This design was run with modified .lib files in place of the original ASAP7 PDK's. Gate delays, capacitances and power were changed (see the excerpt below), so these are not the results of the original ASAP7. The PDK's .lef, .gds and wire RC files are unchanged.

$ cat config.mk
export PLATFORM = asap7
export DESIGN_NAME = dmem_arbiter_flat
export DESIGN_NICKNAME = d
export VERILOG_FILES = /design/src/rtl/dmem_arbiter_if.sv /design/src/rtl/dmem_arbiter.sv /design/src/flat_wrapper.sv
export SDC_FILE = /design/constraint.sdc
export NUM_CORES = 1
export LEC_CHECK = 0
export BUFFER_PORTS_ARGS = -buffer_cell BUFx3_ASAP7_75t_R
export CORE_MARGIN = 1.2
export CORE_UTILIZATION = 40
export CORNER = WC
export CTS_BUF_LIST = BUFx4_ASAP7_75t_R
export DETAILED_ROUTE_END_ITERATION = 12
export GPL_TIMING_DRIVEN = 1
export PLACE_DENSITY = 0.7
export SYNTH_ARGS = -nofsm -noshare
export SYNTH_HDL_FRONTEND = slang
export SYNTH_SLANG_ARGS = --single-unit
export WC_NLDM_LIB_FILES = /design/modified/asap7sc7p5t_AO_RVT_SS_nldm_211120.lib /design/modified/asap7sc7p5t_INVBUF_RVT_SS_nldm_220122.lib /design/modified/asap7sc7p5t_OA_RVT_SS_nldm_211120.lib /design/modified/asap7sc7p5t_SIMPLE_RVT_SS_nldm_211120.lib /design/modified/asap7sc7p5t_SEQ_RVT_SS_nldm_220123.lib
$ cat constraint.sdc
# times in ps, capacitances in fF
create_clock -name clk -period 430 [get_ports clk]
set_input_delay 21.5 -clock clk [delete_from_list [all_inputs] [get_ports clk]]
set_output_delay 21.5 -clock clk [all_outputs]
set_load 1 [all_outputs]
$ cat src/rtl/dmem_arbiter_if.sv
`default_nettype none
// ============================================================================
// Module      : dmem_arbiter_if
// Description : Request/response bundle between one data-memory requester and
//               the arbiter.
// Revision    : 1.0 - initial release
// ============================================================================
interface dmem_arbiter_if #(
    parameter int AW = 32,
    parameter int DW = 32
);
    logic          req_valid;
    logic          req_ready;
    logic          we;
    logic [1:0]    size;
    logic          is_unsigned;
    logic [AW-1:0] addr;
    logic [DW-1:0] wdata;
    logic          rsp_valid;
    logic [DW-1:0] rdata;
    logic          err;

    modport master (
        output req_valid, we, size, is_unsigned, addr, wdata,
        input  req_ready, rsp_valid, rdata, err
    );

    modport slave (
        input  req_valid, we, size, is_unsigned, addr, wdata,
        output req_ready, rsp_valid, rdata, err
    );
endinterface
`default_nettype wire

$ cat src/rtl/dmem_arbiter.sv
`default_nettype none
// ============================================================================
// Module      : dmem_arbiter
// Description : Round-robin arbiter sharing a single-port data memory between
//               the LSU (p0) and debug/DMA (p1), with lane steering and
//               load sign/zero extension.
// Revision    : 1.0 - initial release
// ============================================================================
module dmem_arbiter #(
    parameter int AW = 32,
    parameter int DW = 32
) (
    input  wire logic          clk,
    input  wire logic          rst,
    dmem_arbiter_if.slave      p0,
    dmem_arbiter_if.slave      p1,
    output logic [AW-1:0]      mem_addr,
    output logic [DW-1:0]      mem_din,
    output logic [3:0]         mem_we,
    input  wire logic [DW-1:0] mem_dout
);
    localparam logic [1:0] c_IDLE = 2'd0;
    localparam logic [1:0] c_MEM  = 2'd1;
    localparam logic [1:0] c_RSP  = 2'd2;

    logic [1:0]    state_q, state_d;
    logic          last_grant_q;
    logic          port_q;
    logic          we_q;
    logic          uns_q;
    logic          err_q;
    logic [1:0]    size_q;
    logic [1:0]    off_q;
    logic [AW-1:0] mem_addr_q;
    logic [DW-1:0] mem_din_q;
    logic [3:0]    mem_we_q;

    logic          w_both;
    logic          w_any;
    logic          w_gnt_port;
    logic          w_grant;
    logic          w_sel_we;
    logic [1:0]    w_sel_size;
    logic          w_sel_uns;
    logic [AW-1:0] w_sel_addr;
    logic [DW-1:0] w_sel_wdata;
    logic          w_misalign;
    logic [3:0]    w_be;
    logic [DW-1:0] w_din;
    logic [7:0]    w_byte;
    logic [15:0]   w_half;
    logic [DW-1:0] w_load;
    logic [DW-1:0] w_rdata;
    logic          w_rsp;

    // Contention goes to the port that was not served last.
    assign w_both     = p0.req_valid & p1.req_valid;
    assign w_any      = p0.req_valid | p1.req_valid;
    assign w_gnt_port = w_both ? ~last_grant_q : p1.req_valid;
    assign w_grant    = (state_q == c_IDLE) & w_any & ~rst;

    assign p0.req_ready = w_grant & ~w_gnt_port;
    assign p1.req_ready = w_grant &  w_gnt_port;

    assign w_sel_we    = w_gnt_port ? p1.we          : p0.we;
    assign w_sel_size  = w_gnt_port ? p1.size        : p0.size;
    assign w_sel_uns   = w_gnt_port ? p1.is_unsigned : p0.is_unsigned;
    assign w_sel_addr  = w_gnt_port ? p1.addr        : p0.addr;
    assign w_sel_wdata = w_gnt_port ? p1.wdata       : p0.wdata;

    always_comb begin
        w_misalign = 1'b0;
        case (w_sel_size)
            2'b00:   w_misalign = 1'b0;
            2'b01:   w_misalign = w_sel_addr[0];
            2'b10:   w_misalign = (w_sel_addr[1:0] != 2'b00);
            default: w_misalign = 1'b1;
        endcase
    end

    always_comb begin
        w_be  = 4'b0000;
        w_din = w_sel_wdata;
        case (w_sel_size)
            2'b00: begin
                w_be  = 4'b0001 << w_sel_addr[1:0];
                w_din = {4{w_sel_wdata[7:0]}};
            end
            2'b01: begin
                w_be  = 4'b0011 << w_sel_addr[1:0];
                w_din = {2{w_sel_wdata[15:0]}};
            end
            2'b10: begin
                w_be  = 4'b1111;
                w_din = w_sel_wdata;
            end
            default: w_be = 4'b0000;
        endcase
        if (!w_sel_we || w_misalign) begin
            w_be = 4'b0000;
        end
    end

    always_comb begin
        state_d = state_q;
        case (state_q)
            c_IDLE:  state_d = w_grant ? c_MEM : c_IDLE;
            c_MEM:   state_d = c_RSP;
            c_RSP:   state_d = c_IDLE;
            default: state_d = c_IDLE;
        endcase
    end

    // Memory-side outputs are registered on the grant edge so they are
    // presented throughout MEM; byte enables self-clear after one cycle.
    always_ff @(posedge clk or posedge rst) begin
        if (rst) begin
            state_q      <= c_IDLE;
            last_grant_q <= 1'b1;
            port_q       <= 1'b0;
            we_q         <= 1'b0;
            uns_q        <= 1'b0;
            err_q        <= 1'b0;
            size_q       <= 2'b00;
            off_q        <= 2'b00;
            mem_addr_q   <= '0;
            mem_din_q    <= '0;
            mem_we_q     <= 4'b0000;
        end else begin
            state_q  <= state_d;
            mem_we_q <= 4'b0000;
            if (w_grant) begin
                last_grant_q <= w_gnt_port;
                port_q       <= w_gnt_port;
                we_q         <= w_sel_we;
                uns_q        <= w_sel_uns;
                err_q        <= w_misalign;
                size_q       <= w_sel_size;
                off_q        <= w_sel_addr[1:0];
                mem_addr_q   <= w_sel_addr;
                mem_din_q    <= w_din;
                mem_we_q     <= w_be;
            end
        end
    end

    assign mem_addr = mem_addr_q;
    assign mem_din  = mem_din_q;
    assign mem_we   = mem_we_q;

    always_comb begin
        w_byte = mem_dout[7:0];
        case (off_q)
            2'd0:    w_byte = mem_dout[7:0];
            2'd1:    w_byte = mem_dout[15:8];
            2'd2:    w_byte = mem_dout[23:16];
            default: w_byte = mem_dout[31:24];
        endcase
    end

    assign w_half = off_q[1] ? mem_dout[31:16] : mem_dout[15:0];

    always_comb begin
        w_load = mem_dout;
        case (size_q)
            2'b00:   w_load = uns_q ? {{(DW-8){1'b0}}, w_byte}
                                    : {{(DW-8){w_byte[7]}}, w_byte};
            2'b01:   w_load = uns_q ? {{(DW-16){1'b0}}, w_half}
                                    : {{(DW-16){w_half[15]}}, w_half};
            default: w_load = mem_dout;
        endcase
    end

    assign w_rsp   = (state_q == c_RSP);
    assign w_rdata = (err_q | we_q) ? '0 : w_load;

    assign p0.rsp_valid = w_rsp & ~port_q;
    assign p0.err       = w_rsp & ~port_q & err_q;
    assign p0.rdata     = (w_rsp & ~port_q) ? w_rdata : '0;

    assign p1.rsp_valid = w_rsp & port_q;
    assign p1.err       = w_rsp & port_q & err_q;
    assign p1.rdata     = (w_rsp & port_q) ? w_rdata : '0;
endmodule
`default_nettype wire

$ cat src/flat_wrapper.sv
// flat-port wrapper written by rule: the top's interface ports become plain ports
module dmem_arbiter_flat 
#(
    parameter int AW = 32,
    parameter int DW = 32
)
  (clk, rst, mem_addr, mem_din, mem_we, mem_dout, p0_req_valid, p0_we, p0_size, p0_is_unsigned, p0_addr, p0_wdata, p0_req_ready, p0_rsp_valid, p0_rdata, p0_err, p1_req_valid, p1_we, p1_size, p1_is_unsigned, p1_addr, p1_wdata, p1_req_ready, p1_rsp_valid, p1_rdata, p1_err);
  dmem_arbiter_if #(.AW(AW), .DW(DW)) p0_i ();
  dmem_arbiter_if #(.AW(AW), .DW(DW)) p1_i ();
  input  wire logic clk;
  input  wire logic rst;
  output logic [AW-1:0] mem_addr;
  output logic [DW-1:0] mem_din;
  output logic [3:0] mem_we;
  input  wire logic [DW-1:0] mem_dout;
  input wire logic [$bits(p0_i.req_valid)-1:0] p0_req_valid;
  input wire logic [$bits(p0_i.we)-1:0] p0_we;
  input wire logic [$bits(p0_i.size)-1:0] p0_size;
  input wire logic [$bits(p0_i.is_unsigned)-1:0] p0_is_unsigned;
  input wire logic [$bits(p0_i.addr)-1:0] p0_addr;
  input wire logic [$bits(p0_i.wdata)-1:0] p0_wdata;
  output wire logic [$bits(p0_i.req_ready)-1:0] p0_req_ready;
  output wire logic [$bits(p0_i.rsp_valid)-1:0] p0_rsp_valid;
  output wire logic [$bits(p0_i.rdata)-1:0] p0_rdata;
  output wire logic [$bits(p0_i.err)-1:0] p0_err;
  input wire logic [$bits(p1_i.req_valid)-1:0] p1_req_valid;
  input wire logic [$bits(p1_i.we)-1:0] p1_we;
  input wire logic [$bits(p1_i.size)-1:0] p1_size;
  input wire logic [$bits(p1_i.is_unsigned)-1:0] p1_is_unsigned;
  input wire logic [$bits(p1_i.addr)-1:0] p1_addr;
  input wire logic [$bits(p1_i.wdata)-1:0] p1_wdata;
  output wire logic [$bits(p1_i.req_ready)-1:0] p1_req_ready;
  output wire logic [$bits(p1_i.rsp_valid)-1:0] p1_rsp_valid;
  output wire logic [$bits(p1_i.rdata)-1:0] p1_rdata;
  output wire logic [$bits(p1_i.err)-1:0] p1_err;
  assign p0_i.req_valid = p0_req_valid;
  assign p0_i.we = p0_we;
  assign p0_i.size = p0_size;
  assign p0_i.is_unsigned = p0_is_unsigned;
  assign p0_i.addr = p0_addr;
  assign p0_i.wdata = p0_wdata;
  assign p0_req_ready = p0_i.req_ready;
  assign p0_rsp_valid = p0_i.rsp_valid;
  assign p0_rdata = p0_i.rdata;
  assign p0_err = p0_i.err;
  assign p1_i.req_valid = p1_req_valid;
  assign p1_i.we = p1_we;
  assign p1_i.size = p1_size;
  assign p1_i.is_unsigned = p1_is_unsigned;
  assign p1_i.addr = p1_addr;
  assign p1_i.wdata = p1_wdata;
  assign p1_req_ready = p1_i.req_ready;
  assign p1_rsp_valid = p1_i.rsp_valid;
  assign p1_rdata = p1_i.rdata;
  assign p1_err = p1_i.err;
  dmem_arbiter #(.AW(AW), .DW(DW)) u_core (.clk(clk), .rst(rst), .p0(p0_i), .p1(p1_i), .mem_addr(mem_addr), .mem_din(mem_din), .mem_we(mem_we), .mem_dout(mem_dout));
endmodule
$ cat asap7_excerpts/config.mk
# Excerpt of asap7/config.mk
# A value set with ?= is a default, which the design's own settings replace.
export DONT_USE_CELLS          = *x1p*_ASAP7* *xp*_ASAP7*
export DONT_USE_CELLS          += SDF* ICG*
export IO_PLACER_H             ?= M4
export IO_PLACER_V             ?= M5
export MIN_ROUTING_LAYER       ?= M2
export MIN_CLK_ROUTING_LAYER   ?= M4
export MAX_ROUTING_LAYER       ?= M7
$ cat asap7_excerpts/tech.lef
# Excerpt of asap7/lef/asap7_tech_1x_201209.lef
LAYER M2
  TYPE ROUTING ;
  DIRECTION HORIZONTAL ;
  WIDTH 0.018 ;
  PITCH 0.045 0.036 ;
END M2
LAYER M3
  TYPE ROUTING ;
  DIRECTION VERTICAL ;
  PITCH 0.036 ;
  WIDTH 0.018 ;
END M3
LAYER M4
  TYPE ROUTING ;
  DIRECTION HORIZONTAL ;
  PITCH 0.048 ;
  WIDTH 0.024 ;
END M4
LAYER M5
  TYPE ROUTING ;
  DIRECTION VERTICAL ;
  PITCH 0.048 ;
  WIDTH 0.024 ;
END M5
LAYER M6
  TYPE ROUTING ;
  DIRECTION HORIZONTAL ;
  PITCH 0.064 ;
  WIDTH 0.032 ;
END M6
LAYER M7
  TYPE ROUTING ;
  DIRECTION VERTICAL ;
  PITCH 0.064 ;
  WIDTH 0.032 ;
  TYPE ROUTING ;
  DIRECTION VERTICAL ;
END M7
# Excerpt of asap7/lef/asap7sc7p5t_28_R_1x_220121a.lef
SITE asap7sc7p5t
  CLASS CORE ;
  SIZE 0.054 BY 0.270 ;
END asap7sc7p5t
$ cat asap7_excerpts/setRC.tcl
# Excerpt of asap7/setRC.tcl
# Resistance in kohm and capacitance in fF, per um of wire. Final timing uses extracted values instead.
set_layer_rc -layer M2 -resistance 4.62311E-02 -capacitance 1.84542E-01
set_layer_rc -layer M3 -resistance 3.63251E-02 -capacitance 1.53955E-01
set_layer_rc -layer M4 -resistance 2.03083E-02 -capacitance 1.89434E-01
set_layer_rc -layer M5 -resistance 1.93005E-02 -capacitance 1.71593E-01
set_layer_rc -layer M6 -resistance 1.18619E-02 -capacitance 1.76146E-01
set_layer_rc -layer M7 -resistance 1.25311E-02 -capacitance 1.47030E-01
set_wire_rc -signal -resistance 3.23151E-02 -capacitance 1.73323E-01
set_wire_rc -clock -resistance 5.13971E-02 -capacitance 1.44549E-01
$ cat asap7_excerpts/modified/cells.lib
/* modified .lib (not the original values) */
/* An excerpt, not the whole library; the values are the modified ones that the flow read. It holds,
   for a selection of cell families, the type with the most instances after synthesis of the first
   run. Some cells of the worst setup path after layout of the first run are included. Delay tables
   are given for some arcs of that path, cut to the rows and columns near its slews and loads. Of an
   arc's conditions, only those that set its delay on the path are kept. Further tables are
   examples, with their first few index points only. Units and nominal conditions, the same in each
   file, are given once. Everything else is left out. */
/* /design/modified/asap7sc7p5t_AO_RVT_SS_nldm_211120.lib (modified) */
library (asap7sc7p5t_AO_RVT_SS_nldm_211120) {
  delay_model : table_lookup;
  capacitive_load_unit (1,ff);
  leakage_power_unit : "1pW";
  time_unit : "1ps";
  voltage_unit : "1V";
  nom_voltage : 0.63;
  lu_table_template (delay_template_7x7_x1) {
    variable_1 : input_net_transition;
    variable_2 : total_output_net_capacitance;
  }
  cell (AO21x1_ASAP7_75t_R) {
    area : 0.08748;
    leakage_power () {
      value : 1276.46;
    }
    pin (Y) {
      direction : output;
      function : "(A1 * A2) + (B)";
      max_capacitance : 46.08;
    }
    pin (A1) {
      direction : input;
      capacitance : 0.555666;
    }
    pin (A2) {
      direction : input;
      capacitance : 0.570512;
    }
    pin (B) {
      direction : input;
      capacitance : 0.571472;
    }
  }
  cell (AO22x2_ASAP7_75t_R) {
    area : 0.1458;
    pin (Y) {
      direction : output;
      function : "(A1 * A2) + (B1 * B2)";
      max_capacitance : 92.16;
      timing () {
        related_pin : "B1";
        timing_sense : positive_unate;
        timing_type : combinational;
        when : "(!A1 * A2 * B2)";
        cell_rise (delay_template_7x7_x1) {
          index_1 ("40, 80");
          index_2 ("2.88, 5.76, 11.52");
          values ( \
            "31.3258, 38.4113, 51.5203", \
            "36.924, 44.1388, 57.3479" \
          );
        }
      }
    }
    pin (A1) {
      direction : input;
      capacitance : 0.508501;
    }
    pin (A2) {
      direction : input;
      capacitance : 0.558131;
    }
    pin (B1) {
      direction : input;
      capacitance : 0.544662;
    }
    pin (B2) {
      direction : input;
      capacitance : 0.586992;
    }
  }
}
/* /design/modified/asap7sc7p5t_INVBUF_RVT_SS_nldm_220122.lib (modified) */
library (asap7sc7p5t_INVBUF_RVT_SS_nldm_211120) {
  lu_table_template (delay_template_7x7_x1) {
    variable_1 : input_net_transition;
    variable_2 : total_output_net_capacitance;
  }
  cell (BUFx2_ASAP7_75t_R) {
    area : 0.0729;
    leakage_power () {
      value : 1320.13;
    }
    pin (Y) {
      direction : output;
      function : "A";
      max_capacitance : 92.16;
    }
    pin (A) {
      direction : input;
      capacitance : 0.471045;
    }
  }
  cell (BUFx3_ASAP7_75t_R) {
    area : 0.08748;
    pin (Y) {
      direction : output;
      function : "A";
      max_capacitance : 92.16;
      timing () {
        related_pin : "A";
        timing_sense : positive_unate;
        timing_type : combinational;
        cell_rise (delay_template_7x7_x1) {
          index_1 ("10, 20");
          index_2 ("1.44, 2.88");
          values ( \
            "14.0309, 16.2862", \
            "16.2859, 18.5263" \
          );
        }
      }
    }
    pin (A) {
      direction : input;
      capacitance : 0.546568;
    }
  }
  cell (INVx1_ASAP7_75t_R) {
    area : 0.04374;
    leakage_power () {
      value : 480.867;
    }
    pin (Y) {
      direction : output;
      function : "!A";
      max_capacitance : 46.08;
    }
    pin (A) {
      direction : input;
      capacitance : 0.4688;
    }
  }
  cell (INVx2_ASAP7_75t_R) {
    area : 0.05832;
    pin (Y) {
      direction : output;
      function : "!A";
      max_capacitance : 92.16;
      timing () {
        related_pin : "A";
        timing_sense : negative_unate;
        timing_type : combinational;
        cell_rise (delay_template_7x7_x1) {
          index_1 ("10, 20, 40");
          index_2 ("1.44, 2.88");
          values ( \
            "7.22264, 10.3624", \
            "9.5238, 12.7965", \
            "12.6085, 17.1883" \
          );
        }
      }
    }
    pin (A) {
      direction : input;
      capacitance : 0.898582;
    }
  }
}
/* /design/modified/asap7sc7p5t_OA_RVT_SS_nldm_211120.lib (modified) */
library (asap7sc7p5t_OA_RVT_SS_nldm_211120) {
  lu_table_template (delay_template_7x7_x1) {
    variable_1 : input_net_transition;
    variable_2 : total_output_net_capacitance;
  }
  power_lut_template (power_template_7x7_x1) {
    variable_1 : input_transition_time;
    variable_2 : total_output_net_capacitance;
  }
  cell (OA21x2_ASAP7_75t_R) {
    area : 0.10206;
    leakage_power () {
      value : 3019.77;
    }
    pin (Y) {
      direction : output;
      function : "(A1 * B) + (A2 * B)";
      max_capacitance : 92.16;
      timing () {
        related_pin : "A2";
        timing_sense : positive_unate;
        timing_type : combinational;
        cell_rise (delay_template_7x7_x1) {
          index_1 ("40, 80");
          index_2 ("2.88, 5.76, 11.52, 23.04");
          values ( \
            "49.7179, 60.4932, 80.6863, 120.422", \
            "60.2773, 71.2824, 91.5796, 131.157" \
          );
        }
      }
      internal_power () {
        related_pin : "B";
        when : "(!A1 * A2)";
        rise_power (power_template_7x7_x1) {
          index_1 ("5, 10");
          index_2 ("1.44, 2.88");
          values ( \
            "0.144537, 0.150886", \
            "0.142514, 0.14864" \
          );
        }
      }
    }
    pin (A1) {
      direction : input;
      capacitance : 0.569436;
    }
    pin (A2) {
      direction : input;
      capacitance : 0.602646;
    }
    pin (B) {
      direction : input;
      capacitance : 0.590085;
    }
  }
}
/* /design/modified/asap7sc7p5t_SIMPLE_RVT_SS_nldm_211120.lib (modified) */
library (asap7sc7p5t_SIMPLE_RVT_SS_nldm_211120) {
  lu_table_template (delay_template_7x7_x1) {
    variable_1 : input_net_transition;
    variable_2 : total_output_net_capacitance;
  }
  power_lut_template (power_template_7x7_x1) {
    variable_1 : input_transition_time;
    variable_2 : total_output_net_capacitance;
  }
  cell (AND2x2_ASAP7_75t_R) {
    area : 0.08748;
    leakage_power () {
      value : 1535.75;
    }
    pin (Y) {
      direction : output;
      function : "(A * B)";
      max_capacitance : 92.16;
      internal_power () {
        related_pin : "B";
        rise_power (power_template_7x7_x1) {
          index_1 ("5, 10, 20");
          index_2 ("1.44, 2.88");
          values ( \
            "0.174948, 0.182571", \
            "0.172809, 0.179927", \
            "0.168335, 0.174927" \
          );
        }
      }
    }
    pin (A) {
      direction : input;
      capacitance : 0.407221;
    }
    pin (B) {
      direction : input;
      capacitance : 0.446253;
    }
  }
  cell (AND3x1_ASAP7_75t_R) {
    area : 0.08748;
    pin (Y) {
      direction : output;
      function : "(A * B * C)";
      max_capacitance : 46.08;
      timing () {
        related_pin : "C";
        timing_sense : positive_unate;
        timing_type : combinational;
        cell_rise (delay_template_7x7_x1) {
          index_1 ("10, 20, 40");
          index_2 ("2.88, 5.76, 11.52");
          values ( \
            "31.4298, 42.9985, 65.572", \
            "32.6783, 44.2551, 66.8346", \
            "34.9824, 46.5606, 69.1447" \
          );
        }
      }
    }
    pin (A) {
      direction : input;
      capacitance : 0.499288;
    }
    pin (B) {
      direction : input;
      capacitance : 0.465131;
    }
    pin (C) {
      direction : input;
      capacitance : 0.464412;
    }
  }
  cell (NAND2x1_ASAP7_75t_R) {
    area : 0.08748;
    leakage_power () {
      value : 1203.48;
    }
    pin (Y) {
      direction : output;
      function : "(!A) + (!B)";
      max_capacitance : 46.08;
      timing () {
        related_pin : "A";
        timing_sense : negative_unate;
        timing_type : combinational;
        cell_rise (delay_template_7x7_x1) {
          index_1 ("5, 10, 20");
          index_2 ("0.72, 1.44");
          values ( \
            "13.4356, 17.6959", \
            "14.9114, 19.2082", \
            "18.0868, 22.3575" \
          );
        }
      }
    }
    pin (A) {
      direction : input;
      capacitance : 0.961895;
    }
    pin (B) {
      direction : input;
      capacitance : 0.961422;
    }
  }
  cell (NOR2x1_ASAP7_75t_R) {
    area : 0.08748;
    leakage_power () {
      value : 1068.5;
    }
    pin (Y) {
      direction : output;
      function : "(!A * !B)";
      max_capacitance : 46.08;
      timing () {
        related_pin : "A";
        timing_sense : negative_unate;
        timing_type : combinational;
        cell_rise (delay_template_7x7_x1) {
          index_1 ("5, 10, 20");
          index_2 ("0.72, 1.44");
          values ( \
            "8.78516, 11.7147", \
            "9.81338, 12.7647", \
            "11.5934, 14.5667" \
          );
        }
      }
    }
    pin (A) {
      direction : input;
      capacitance : 0.949607;
    }
    pin (B) {
      direction : input;
      capacitance : 0.965211;
    }
  }
  cell (OR3x1_ASAP7_75t_R) {
    area : 0.08748;
    leakage_power () {
      value : 1177.71;
    }
    pin (Y) {
      direction : output;
      function : "(A) + (B) + (C)";
      max_capacitance : 46.08;
      timing () {
        related_pin : "A";
        timing_sense : positive_unate;
        timing_type : combinational;
        cell_rise (delay_template_7x7_x1) {
          index_1 ("5, 10");
          index_2 ("0.72, 1.44");
          values ( \
            "17.9032, 22.4388", \
            "19.5263, 24.0841" \
          );
        }
      }
    }
    pin (A) {
      direction : input;
      capacitance : 0.587622;
    }
    pin (B) {
      direction : input;
      capacitance : 0.546666;
    }
    pin (C) {
      direction : input;
      capacitance : 0.547224;
    }
  }
  cell (TIEHIx1_ASAP7_75t_R) {
    area : 0.04374;
    leakage_power () {
      value : 1.32037;
    }
    pin (H) {
      direction : output;
      function : "1";
    }
  }
  cell (XOR2x2_ASAP7_75t_R) {
    area : 0.16038;
    leakage_power () {
      value : 3719.43;
    }
    pin (Y) {
      direction : output;
      function : "(A * !B) + (!A * B)";
      max_capacitance : 92.16;
      timing () {
        related_pin : "A";
        timing_sense : positive_unate;
        timing_type : combinational;
        when : "!B";
        cell_rise (delay_template_7x7_x1) {
          index_1 ("5, 10");
          index_2 ("1.44, 2.88");
          values ( \
            "33.0445, 39.1523", \
            "34.5016, 40.5963" \
          );
        }
      }
    }
    pin (A) {
      direction : input;
      capacitance : 0.779475;
    }
    pin (B) {
      direction : input;
      capacitance : 0.829064;
    }
  }
}
/* /design/modified/asap7sc7p5t_SEQ_RVT_SS_nldm_220123.lib (modified) */
library (asap7sc7p5t_SEQ_RVT_SS_nldm_220123) {
  lu_table_template (delay_template_7x7) {
    variable_1 : input_net_transition;
    variable_2 : total_output_net_capacitance;
  }
  power_lut_template (passive_power_template_7x1) {
    variable_1 : input_transition_time;
  }
  cell (DFFASRHQNx1_ASAP7_75t_R) {
    area : 0.37908;
    leakage_power () {
      value : 4364.79;
    }
    pin (QN) {
      direction : output;
      function : "IQN";
      max_capacitance : 46.08;
      timing () {
        related_pin : "CLK";
        timing_sense : non_unate;
        timing_type : rising_edge;
        cell_fall (delay_template_7x7) {
          index_1 ("10, 20, 40");
          index_2 ("1.44, 2.88, 5.76");
          values ( \
            "68.6637, 79.3125, 94.7145", \
            "71.4223, 82.0748, 97.4835", \
            "76.6005, 87.2602, 102.658" \
          );
        }
      }
    }
    pin (CLK) {
      direction : input;
      capacitance : 0.468701;
      internal_power () {
        when : "(!D * !RESETN * !SETN * !QN)";
        rise_power (passive_power_template_7x1) {
          index_1 ("5, 10, 20");
          values ( \
            "0.258967, 0.257049, 0.254011" \
          );
        }
      }
    }
    pin (D) {
      direction : input;
      capacitance : 0.570036;
    }
    pin (RESETN) {
      direction : input;
      capacitance : 0.760347;
    }
    pin (SETN) {
      direction : input;
      capacitance : 1.10852;
    }
    ff (IQN,IQNN) {
      clear : "!SETN";
      clocked_on : "CLK";
      next_state : "!D";
      preset : "!RESETN";
    }
  }
}
Results with the modified .lib:
# Use of the excerpt's cells after synthesis of the first run
synth_cell_usage:
  columns: ["lib_cell", "n", "area_um2"]
  rows:
  - ["AND2x2", 194, 16.971]
  - ["OA21x2", 108, 11.022]
  - ["INVx1", 90, 3.937]
  - ["DFFASRHQNx1", 77, 29.189]
  - ["AO21x1", 49, 4.287]
  - ["NAND2x1", 43, 3.762]
  - ["BUFx2", 42, 3.062]
  - ["OR3x1", 35, 3.062]
  - ["AND3x1", 22, 1.925]
  - ["NOR2x1", 20, 1.750]
  - ["BUFx3", 14, 1.225]
  - ["INVx2", 4, 0.233]
  - ["XOR2x2", 2, 0.321]
  - ["AO22x2", 1, 0.146]
  - ["TIEHIx1", 1, 0.044]
  - ["types not in the excerpt (16)", 102, 14.551]
  - ["all cells", 804, 95.484]

# Worst setup path after layout of the first run, arc by arc
# Loads are pin plus wire capacitance. Wire resistance can move a delay away from a plain table lookup.
layout_launch:
  kind: "reg2out"
  launch_clock_arrival_ps: 52.5
layout_path_arcs:
  columns: ["lib_cell", "arc", "edge_in_out", "wire_delay_in_ps", "input_slew_ps", "fanout", "output_load_fF", "cell_delay_ps"]
  rows:
  - ["DFFASRHQNx1", "CLK->QN", "rise->fall", 0.0, 21.6, 2, 1.56, 72.7]
  - ["INVx2", "A->Y", "fall->rise", 0.1, 34.5, 4, 2.84, 15.8]
  - ["AND3x1", "C->Y", "rise->rise", 0.2, 19.0, 8, 4.79, 39.9]
  - ["AO22x2", "B1->Y", "rise->rise", 0.3, 48.4, 11, 8.01, 44.2]
  - ["OA21x2", "A2->Y", "rise->rise", 0.5, 46.4, 16, 11.18, 79.5]
  - ["OA21x2", "A1->Y", "rise->rise", 3.4, 99.3, 1, 0.79, 56.6]
  - ["BUFx3", "A->Y", "rise->rise", 0.1, 18.6, 1, 1.24, 15.6]
layout_path_end:
  arrival_ps: 381.6
  required_ps: 408.5
  setup_slack_ps: 26.9

Results with the modified .lib:
==> metrics.md, run 1 <==
| Metric | Value |
|---|---|
| Worst hold path type | in -> async |
| DRT M2 WL | 1010 um |
| Register share of total power | 33.8% |
| Asr flop ratio synth | 100% |
| Routed WL per cell | 2.14 um |
| Gr busiest metal | M2 |
| Crit path from | u_core.mem_addr[0] |
| Worst r2r src | u_core.last_grant_q |
| Final period utilization | 93.7% |
| Area growth, synth to finish | 33.4% |
| First drt pass iteration count | 3 |
| CP peak stage delay | between 70 and 80 ps |
| Avg Inst Size Synth | 0.119 um2 |
| Synth cell types | 31 |
| #FFs+latches synth | 77 |
| Clock power frac | between 10% and 20% |
| Psw | 0.000264 W |
| YS warnings | 1 |
| Most instantiated cells after synthesis | AND2x2, OA21x2, INVx1 |
| Synthesized cell area | about 95 um2 |
| M4 Usage GRT | 4.65% |
| RSZ-0062 raised after global routing | false |
| Vias in the first global route | 7802 |
| Clock Sinks | 77 |
| Synth area leader | DFFASRHQNx1 |
| CP Cell Sequence | INVx2 -> AND3x1 -> AO22x2 -> OA21x2 -> OA21x2 -> BUFx3 |
| Remaining DRCs | 0 |
| CP top delay family | compound AO/OA/AOI/OAI gates |
| Power per Cell Area | between 6000 and 7000 nW/um2 |
| GR Layer Usage M2 | 22.1% |
| Combinational share of power | 53.3% |
| Clock-pin transition on the worst setup and hold timing paths | 25 ps |
| Most frequent cell after synthesis | AND2x2 |
| Share of the synthesized area in the top cell type | between 30 and 40% |
| Slew @ Worst Pin | roughly 200 ps |
| Vias | 8300 |
| Arrival time of the worst setup path | 382 ps |
| Die X | around 18 um |
| Placed cell area | 125 um2 |
| Max IR drop VDD | roughly 1.8 mV |
| Largest net degree at the start of global routing | 90 |
| ANT cells | 0 |
| Setup Skew | 4.01 ps |
| Critical Path Most Common Cell | OA21x2 |
| GRT Total Usage | roughly a tenth |
| Top Ports | 310 |
| M3 usage | 18.3% |
| WS Path Type | reg -> out |
| Die Ht | 17.9 um |
| Cell area after layout | 127 um2 |
| Top cells by area, synth | DFFASRHQNx1, AND2x2, OA21x2 |
| Layout Nets | 1325 |
| Share of cells above drive strength 1 | 59.9% |
| Slew Limit Fails | 0 |
| Pint | roughly 0.00058 W |
| Setup TNS | 0 ps |
| CTS tree | done |
| Drt total wl | 2710 um |
| Port Buffers | 309 |
| Crit path max fanout | 16 |
| Crit path time final | approximately 400 ps |
| Crit path launch type | register |
| Req. time, crit path | 409 ps |
| Hold Fails Final Rpt | 0 |
| Ys flop type | DFFASRHQNx1 |
| Sw Share | between 30% and 40% |
| Die area | 319 um2 |
| First-pass GRT wire length | 4150 um |
| Vias per cell | 6.54 |
| Worst hold slack | roughly 6.5 ps |
| Synth Instances | 804 |
| Highest clock rate | 2.48 GHz |
| Starting Density | 41.0% |
| WP buf/inv | 2 |
| CTS max path bufs | 2 |
| Total gr overflow | 0 |
| Clock Root Buffer | BUFx4 |
| # setup viols final | 0 |
| Cell row count | 56 |
| Post-CTS sizing | 0 |
| Worst-skew pair later-pin latency | 54 ps |
| Post-DP HPWL | approximately 2100 um |
| GP Congestion | 0.551 |
| CP max-delay cell | OA21x2 |
| Core Box Area | 233 um2 |
| Sequential share of the synthesized area | 30.6% |
| M3 WL post-DR | between 1000 and 1500 um |
| Rel. slew slack | between 30% and 40% |
| Initial DRC count | 164 |
| H-tree depth | 3 |
| Antenna viol nets, final | 0 |
| WL M4 | 303 um |
| Leak | approximately 1400 nW |
| Status | completed |
| Num CTS Buffers | 9 |
| Maxcap violations | 0 |
| Crit. End Element | output pin |
## timing repair
item | 4_1_cts | 5_1_grt
endpoints found under the hold margin | 0 | 1
setup buffers | 2 | 0
setup endpoints to repair | 32 | 0
hold buffers | 0 | 1
## cell type report
type	instances	area, um2
clock buffers	9	0.919
clock inverters	6	1.01
fillers	1331	105
inverters	94	4.20
multi-input cells	568	56.7
flip-flops and latches	77	29.2
well taps	112	3.27
tie cells	77	3.37
repair buffers	326	28.8
## worst reg2reg max path: stages (launching register included)
cell and delay, ps:
DFFASRHQNx1 106, OAI21x1 46, BUFx6f 50, AO21x1 61, OA21x2 49, OA21x2 33
## per-stage QoR
| step | setup slack, ps | utilization (%) | total power [W] | std cells |
|---|---|---|---|---|
| after global placement | 16.4 | 53.8 | 0.000735 | 1250 |
| after CTS | 27.3 | 54.7 | 0.000848 | 1268 |
| after detailed placement | 8.12 | 53.8 | 0.000736 | 1250 |
| after global routing | 11.6 | 54.8 | 0.000875 | 1269 |
| after floorplan | 94.9 | - | 0.000607 | 880 |
| final | 26.9 | 54.8 | 0.000842 | 1269 |
## cells in the final DEF, fill, tap and decap left out, drive strengths merged
cell       count
BUF          335
AND2         195
OA21         109
INV           98
DFFASRHQN     77
TIEHI         77
AO21          49
NAND2         43
OR3           35
AND3          22
NOR2          20
OA211         15
OAI21         11
AOI211        10
OR2            9
OA31           9
AO31           8
AND4           8
AO221          8
AO22           7
AOI21          5
XOR2           2
CKINVDC        2
NOR3           1
NAND3          1
OR4            1
## metal layers
layer | vias to the layer above | part of all wire (%)
M2 | 4330 | 37
M7 | - | 0
M5 | 0 | 8.1
M1 | 3249 | -
M6 | 0 | 0
M3 | 539 | 43
M4 | 182 | 11
## power by group through the flow
stage          clock, W  combinational [W]  sequential, W
2_1_floorplan         0           0.000325       0.000282
4_1_cts        0.000111           0.000453       0.000285
3_3_place_gp          0           0.000446       0.000289
5_1_grt        0.000117           0.000472       0.000287
6_report       0.000109           0.000449       0.000284
3_5_place_dp          0           0.000447       0.000289
## state kept, by name, indices dropped and copies added (netlist names)
signal,flops
u_core.err_q,1
u_core.last_grant_q,1
u_core.mem_addr,32
u_core.mem_din,32
u_core.mem_we,4
u_core.port_q,1
u_core.size_q,2
u_core.state_q,2
u_core.uns_q,1
u_core.we_q,1
## kinds of logic (layout without fill, tap and decap cells)
logic type / Yosys count / in the layout / synth area share, %
compound gates: 230 / 231 / 27.9
simple gates: 335 / 335 / 31.0
other cells: 1 / 77 / 0.0458
xor+xnor: 2 / 2 / 0.336
buf+inv: 159 / 435 / 10.1
flops: 77 / 77 / 30.6
## worst paths after layout
kind / endpoint / slack, ps / cells after the start
max reg2reg: u_core.err_q / 61 / 5
max: p0_rdata[18] / 27 / 6
min reg2reg: u_core.we_q / 67 / 1
min: u_core.mem_we[0] / 6 / 2
max in group asynchronous: u_core.mem_din[30] / 315 / 3
min in group clk: u_core.mem_we[1] / 11 / 3
No activity file was read; power rests on OpenSTA's default activity.
==> run 2, diff against run 1 <==
BUFFER_PORTS_ARGS = not set   (was -buffer_cell BUFx3_ASAP7_75t_R)
DONT_BUFFER_PORTS = 1   (was not set)
PLACE_DENSITY = 0.58   (was 0.7)
Results with the modified .lib:
==> metrics.md, run 2 (synthesized netlist as in run 1, its figures left out) <==
| Metric | Value |
|---|---|
| Req. time, crit path | 409 ps (about the same) |
| Vias | 7232 (-13%) |
| Crit path launch type | register |
| Die X | 17.9 um (unchanged) |
| Crit path depth | 6 (unchanged) |
| Slew Limit Fails | 0 (unchanged) |
| CP top delay family | compound AO/OA/AOI/OAI gates |
| Setup Skew | 3.52 ps (-0.488 ps) |
| CP max-delay cell | DFFASRHQNx1 |
| R2R depth | 4 (-1) |
| Setup TNS | 0 ps (unchanged) |
| Arrival time of the worst setup path | 371 ps (-11 ps) |
| Top Ports | 310 (unchanged) |
| Status | completed |
| Initial DRC count | 96 (-41%) |
| CTS tree | done |
| Drt total wl | 2590 um (-4.5%) |
| Vias per cell | 7.33 (+12%) |
| Hold depth | 4 |
| GRT Total Usage | 9.53% (-0.56 points) |
| Commonest non-fill, non-tap cell in the layout | AND2x2 |
| Num CTS Buffers | 9 (unchanged) |
| Max IR drop VDD | 1.81 mV (-2.3%) |
| Hold Fails Final Rpt | 0 (unchanged) |
| Clock Root Buffer | BUFx4 |
| Pre-CTS setup slack | 64.4 ps (+56.3 ps) |
| CP peak stage delay | 73 ps (-7 ps) |
| Critical Path Most Common Cell | OA21x2 |
| # setup viols final | 0 (unchanged) |
| First drt pass iteration count | 5 (+2) |
| Fill cells | 1300 (-2.3%) |
| Core Box Area | 233 um2 (unchanged) |
| Power per Cell Area | 7290 nW/um2 (+10%) |
| Rel. slew slack | 11.1% (-28 points) |
| Slew @ Worst Pin | 285 ps (+88.9 ps) |
| Final period utilization | 91.2% (-2.5 points) |
| Layout Nets | 1042 (-21%) |
| Starting Density | 41.0% (unchanged) |
| Clock-pin transition on the worst setup and hold timing paths | 25 ps (about the same) |
| RSZ-0062 raised after global routing | false |
| CP Cell Sequence | INVx2 -> AND3x1 -> AO22x2 -> OA21x2 -> BUFx3 -> OA21x2 |
| WS Path Type | reg -> out |
| Clock Sinks | 77 (unchanged) |
| Worst hold path type | in -> reg |
| Area growth, synth to finish | 7.41% |
| Largest net degree at the start of global routing | 90 (unchanged) |
| H-tree depth | 3 (unchanged) |
| Vias in the first global route | 6948 (-11%) |
| Maxcap violations | 0 (unchanged) |
| Crit. End Element | output pin |
| Antenna viol nets, final | 0 (unchanged) |
| Remaining DRCs | 0 (unchanged) |
| Cell row count | 56 (unchanged) |
| ANT cells | 0 (unchanged) |
| First-pass GRT wire length | 3870 um (-6.8%) |
| Worst-skew pair later-pin latency | 54 ps (about the same) |
| WP buf/inv | 2 (unchanged) |
| Die area | 319 um2 (unchanged) |
| CTS max path bufs | 2 (unchanged) |
| Share of cells above drive strength 1 | 47.0% (-13 points) |
| Most frequent cells in the layout | AND2x2, OA21x2, INVx1 |
| Leak | 982 nW (-28%) |
| GP Congestion | 0.546 (-0.94%) |
| Total gr overflow | 0 (unchanged) |
| Highest clock rate | 2.55 GHz (+2.7%) |
| Crit path max fanout | 32 (+16) |
| Routed WL per cell | 2.62 um (+23%) |
| Port Buffers | 0 (-100%) |
| Post-DP HPWL | 1960 um (-8.3%) |
| Die Ht | 17.9 um (unchanged) |
| Crit path time final | 392 ps (-10.8 ps) |
| Setup ws final | 37.7 ps (+10.8 ps) |
==> run 2: changes by cell type in the layout (fill, tap and decap cells not counted), sizes merged <==
cell | before | now
OA21 | 109 | 108
BUF | 335 | 53
CKINVDC | 2 | 3
==> run 2: what timing repair did <==
item,4_1_cts,5_1_grt
setup endpoints to repair,0,32
setup buffers,0,3
hold buffers,25,0
resized for setup,0,0
hold endpoints to repair,40,0
==> run 2: metrics by stage <==
| stage | total power, W | util, % | hold WS [ps] | area [um2] | instances |
|---|---|---|---|---|---|
| 6_report | 0.000748 | 44.1 | 4.42 | 103 | 987 |
| 5_1_grt | 0.000779 | 44.1 | 1.80 | 103 | 987 |
| 4_1_cts | 0.000752 | 44.0 | 1.11 | 102 | 984 |
| 3_5_place_dp | 0.000629 | 42.2 | 50.2 | 98.2 | 943 |
| 3_3_place_gp | 0.000627 | 42.2 | 51.9 | 98.2 | 943 |
| 2_1_floorplan | 0.000607 | - | 45.6 | 98.8 | 880 |
==> run 2: layout make-up <==
cell class                      count  area (um2)  area share (%)
Tap cell                          112        3.27            3.18
Inverter                           94        4.20            4.09
Sequential cell                    77        29.2            28.5
Clock inverter                      7        1.33            1.29
Timing Repair Buffer               44        3.72            3.63
Tie cell                           77        3.37            3.28
Clock buffer                        9       0.919           0.896
Multi-Input combinational cell    567        56.6            55.2
==> run 2: metal layers <==
layer	routed length (um)	share of wire (%)	GRT usage [%]
M3	1080	42	17.2
M2	935	36	20.2
M6	0	0	0
M5	231	8.9	4.84
M7	0	0	0
M4	340	13	5.17
==> run 2: path summary, 6_finish.rpt <==
check                                        start  slack (ps)                  end
max in group asynchronous                      rst         319         u_core.uns_q
min in group asynchronous                      rst           4  u_core.mem_addr[17]
worst min register to register   u_core.state_q[0]          63    u_core.state_q[1]
worst max-delay path            u_core.mem_addr[0]          38         p1_rdata[29]
worst max register to register   u_core.state_q[0]          48   u_core.mem_din[18]
worst min-delay path                   p0_wdata[8]           4    u_core.mem_din[8]
==> run 2: power by group <==
| group | switching, W | internal [W] | total, W |
|---|---|---|---|
| Sequential | 0.0000220 | 0.000261 | 0.000284 |
| Combinational | 0.000159 | 0.000189 | 0.000349 |
| Clock | 0.0000679 | 0.0000475 | 0.000115 |
==> run 2: worst reg2reg max path: cells and delay by family (launching register included) <==
family	cells	stage delay, ps
AO/OA/AOI/OAI	1	185
AND/OR/NAND/NOR	2	55
flip-flops	1	84
buffers and inverters	1	35
==> run 3, diff against run 2 <==
CORE_ASPECT_RATIO = 1.5   (was not set)
Results with the modified .lib:
==> metrics.md, run 3 (synthesized netlist as in run 1, its figures left out) <==
| Metric | Value |
|---|---|
| Status | completed |
| Post-DP HPWL | 2070 um (+5.9%) |
| Combinational share of power | 46.9% (+0.3 points) |
| Sw Share | 33.3% (+0.055 points) |
| ANT cells | 0 (unchanged) |
| Clock-pin transition on the worst setup and hold timing paths | 23 ps (-2 ps) |
| Total power | 0.000738 W (-1.3%) |
| Cell row count | 69 (+23%) |
| Worst-skew pair later-pin latency | 54 ps (about the same) |
| Area growth, synth to finish | 7.41% (unchanged) |
| Most frequent cells in the layout | AND2x2, OA21x2, INVx1 |
| Largest net degree at the start of global routing | 81 (-10%) |
| Num CTS Buffers | 9 (unchanged) |
| Antenna viol nets, final | 0 (unchanged) |
| GP Congestion | 0.585 (+7.0%) |
| GRT Total Usage | 9.71% (+0.18 points) |
| Die Ht | 21.3 um (+19%) |
| First drt pass iteration count | 4 (-1) |
| Vias | 7198 (-0.47%) |
| Slew Limit Fails | 0 (unchanged) |
| DRT M2 WL | 841 um (-10%) |
| Leak | 976 nW (-0.63%) |
| Final period utilization | 95.0% (+3.8 points) |
| WL M4 | 276 um (-19%) |
| Die X | 15.0 um (-16%) |
| Crit path launch type | register |
| # setup viols final | 0 (unchanged) |
| Clock Root Buffer | BUFx4 |
| Setup bufs post-CTS | 0 (unchanged) |
| Clock Sinks | 77 (unchanged) |
| First-pass GRT wire length | 3870 um (about the same) |
| Hold Fails Final Rpt | 0 (unchanged) |
| CP peak stage delay | 95 ps (+22 ps) |
| Max IR drop VDD | 1.66 mV (-8.2%) |
| Core Box Area | 233 um2 (+0.30%) |
| Commonest non-fill, non-tap cell in the layout | AND2x2 |
| WS Path Type | reg -> out |
| Post-CTS sizing | 0 (unchanged) |
| CP Cell Sequence | INVx2 -> AO21x1 -> AO22x2 -> OA21x2 -> OA21x2 |
| Worst hold path type | in -> async |
| RSZ-0062 raised after global routing | false |
| Critical Path Most Common Cell | OA21x2 |
| Worst hold slack | 4.13 ps (-0.299 ps) |
| Setup TNS | 0 ps (unchanged) |
| Rel. slew slack | 35.3% (+24 points) |
| Crit path time final | 408 ps (+16.2 ps) |
| Die area | 320 um2 (+0.48%) |
| Pint | 0.000491 W (-1.4%) |
| WP buf/inv | 1 (-1) |
| Vias in the first global route | 6845 (-1.5%) |
| Req. time, crit path | 409 ps (about the same) |
| Starting Density | 40.9% (-0.12 points) |
| Maxcap violations | 0 (unchanged) |
| Initial DRC count | 181 (+89%) |
| Share of cells above drive strength 1 | 46.7% (-0.25 points) |
| Slew @ Worst Pin | 207 ps (-77.7 ps) |
| Crit path max fanout | 16 (-50%) |
| Remaining DRCs | 0 (unchanged) |
| CP top delay family | compound AO/OA/AOI/OAI gates |
| Top Ports | 310 (unchanged) |
| H-tree depth | 3 (unchanged) |
| Pre-CTS setup slack | 38.6 ps (-25.8 ps) |
| Psw | 0.000246 W (-1.1%) |
| Arrival time of the worst setup path | 387 ps (+16 ps) |
| Routed WL per cell | 2.63 um (+0.40%) |
| Setup ws final | 21.5 ps (-16.1 ps) |
| Total gr overflow | 0 (unchanged) |
| Register share of total power | 38.5% (+0.6 points) |
| M3 WL post-DR | 1290 um (+20%) |
| Port Buffers | 0 (unchanged) |
| Util after Layout | 43.9% (-0.13 points) |
| Highest clock rate | 2.45 GHz (-4.0%) |
| CP max-delay cell | DFFASRHQNx1 |
| Power per Cell Area | 7200 nW/um2 (-1.3%) |
| Clock power frac | 14.6% (-0.8 points) |
| Drt total wl | 2650 um (+2.4%) |
| CTS max path bufs | 2 (unchanged) |
| Vias per cell | 7.15 (-2.4%) |
| CTS tree | done |
| Setup Skew | 3.04 ps (-0.483 ps) |
| Layout Nets | 1037 (-0.48%) |
| Crit. End Element | output pin |
## run 3: cell types whose count changed in the layout (fill, tap and decap cells not counted)
cell,change
OA21x2,+1
INVx1,-1
INVx3,+1
CKINVDCx8,+1
INVx2,+1
CKINVDCx6p67,-1
BUFx2,-3
CKINVDCx10,-1
BUFx3,-3
INVx4,-1
## run 3: final timing paths
path,from,end,slack [ps],cells past startpoint
worst max-delay path,u_core.mem_addr[1],p1_rdata[17],22,5
worst min-delay path,rst,u_core.mem_din[24],4,2
worst max register to register,u_core.last_grant_q,u_core.err_q,56,5
worst min register to register,u_core.state_q[0],u_core.state_q[1],64,1
max in group asynchronous,rst,u_core.mem_din[7],332,3
min in group clk,p1_size[0],u_core.mem_din[30],4,3
## run 3: layer usage
layer	track usage [%]	up-vias	share of wire [%]
M1	-	2673	-
M2	18.0	3794	32
M3	20.1	531	49
M4	4.19	200	10
M5	5.38	0	9.1
M6	0	0	0
M7	0	-	0
## run 3: repair_timing
| item | 4_1_cts | 5_1_grt |
|---|---|---|
| setup endpoints to repair | 32 | 0 |
| hold endpoints to repair | 30 | 0 |
| hold buffers | 22 | 0 |
## run 3: cell type report
class                      count  area, um2
fill                        1286        131
multi-input combinational    568       56.7
tap                          138       4.02
inverter                      94       4.20
clock buffer                   9      0.919
timing repair buffer          38       3.24
clock inverter                 6      0.948
tie                           77       3.37
sequential                    77       29.2
## run 3: per-stage QoR
step	cell area, um2	instances
floorplan	98.8	880
global placement	99.0	969
detailed placement	99.0	969
CTS	103	1007
global route	103	1007
finish	103	1007
## run 3: worst reg2reg max path: stages, from the launching register on
cell         delay, ps
DFFASRHQNx1        104
OAI21x1             45
BUFx6f              38
AO21x1              85
OA21x2              46
OA21x2              33
## run 3: power groups by stage
stage               clock, W  combinational, W  sequential [W]
floorplan                  0          0.000325        0.000282
global placement           0          0.000341        0.000288
detailed placement         0          0.000342        0.000288
CTS                 0.000111          0.000349        0.000285
global route        0.000115          0.000364        0.000287
finish              0.000108          0.000346        0.000284
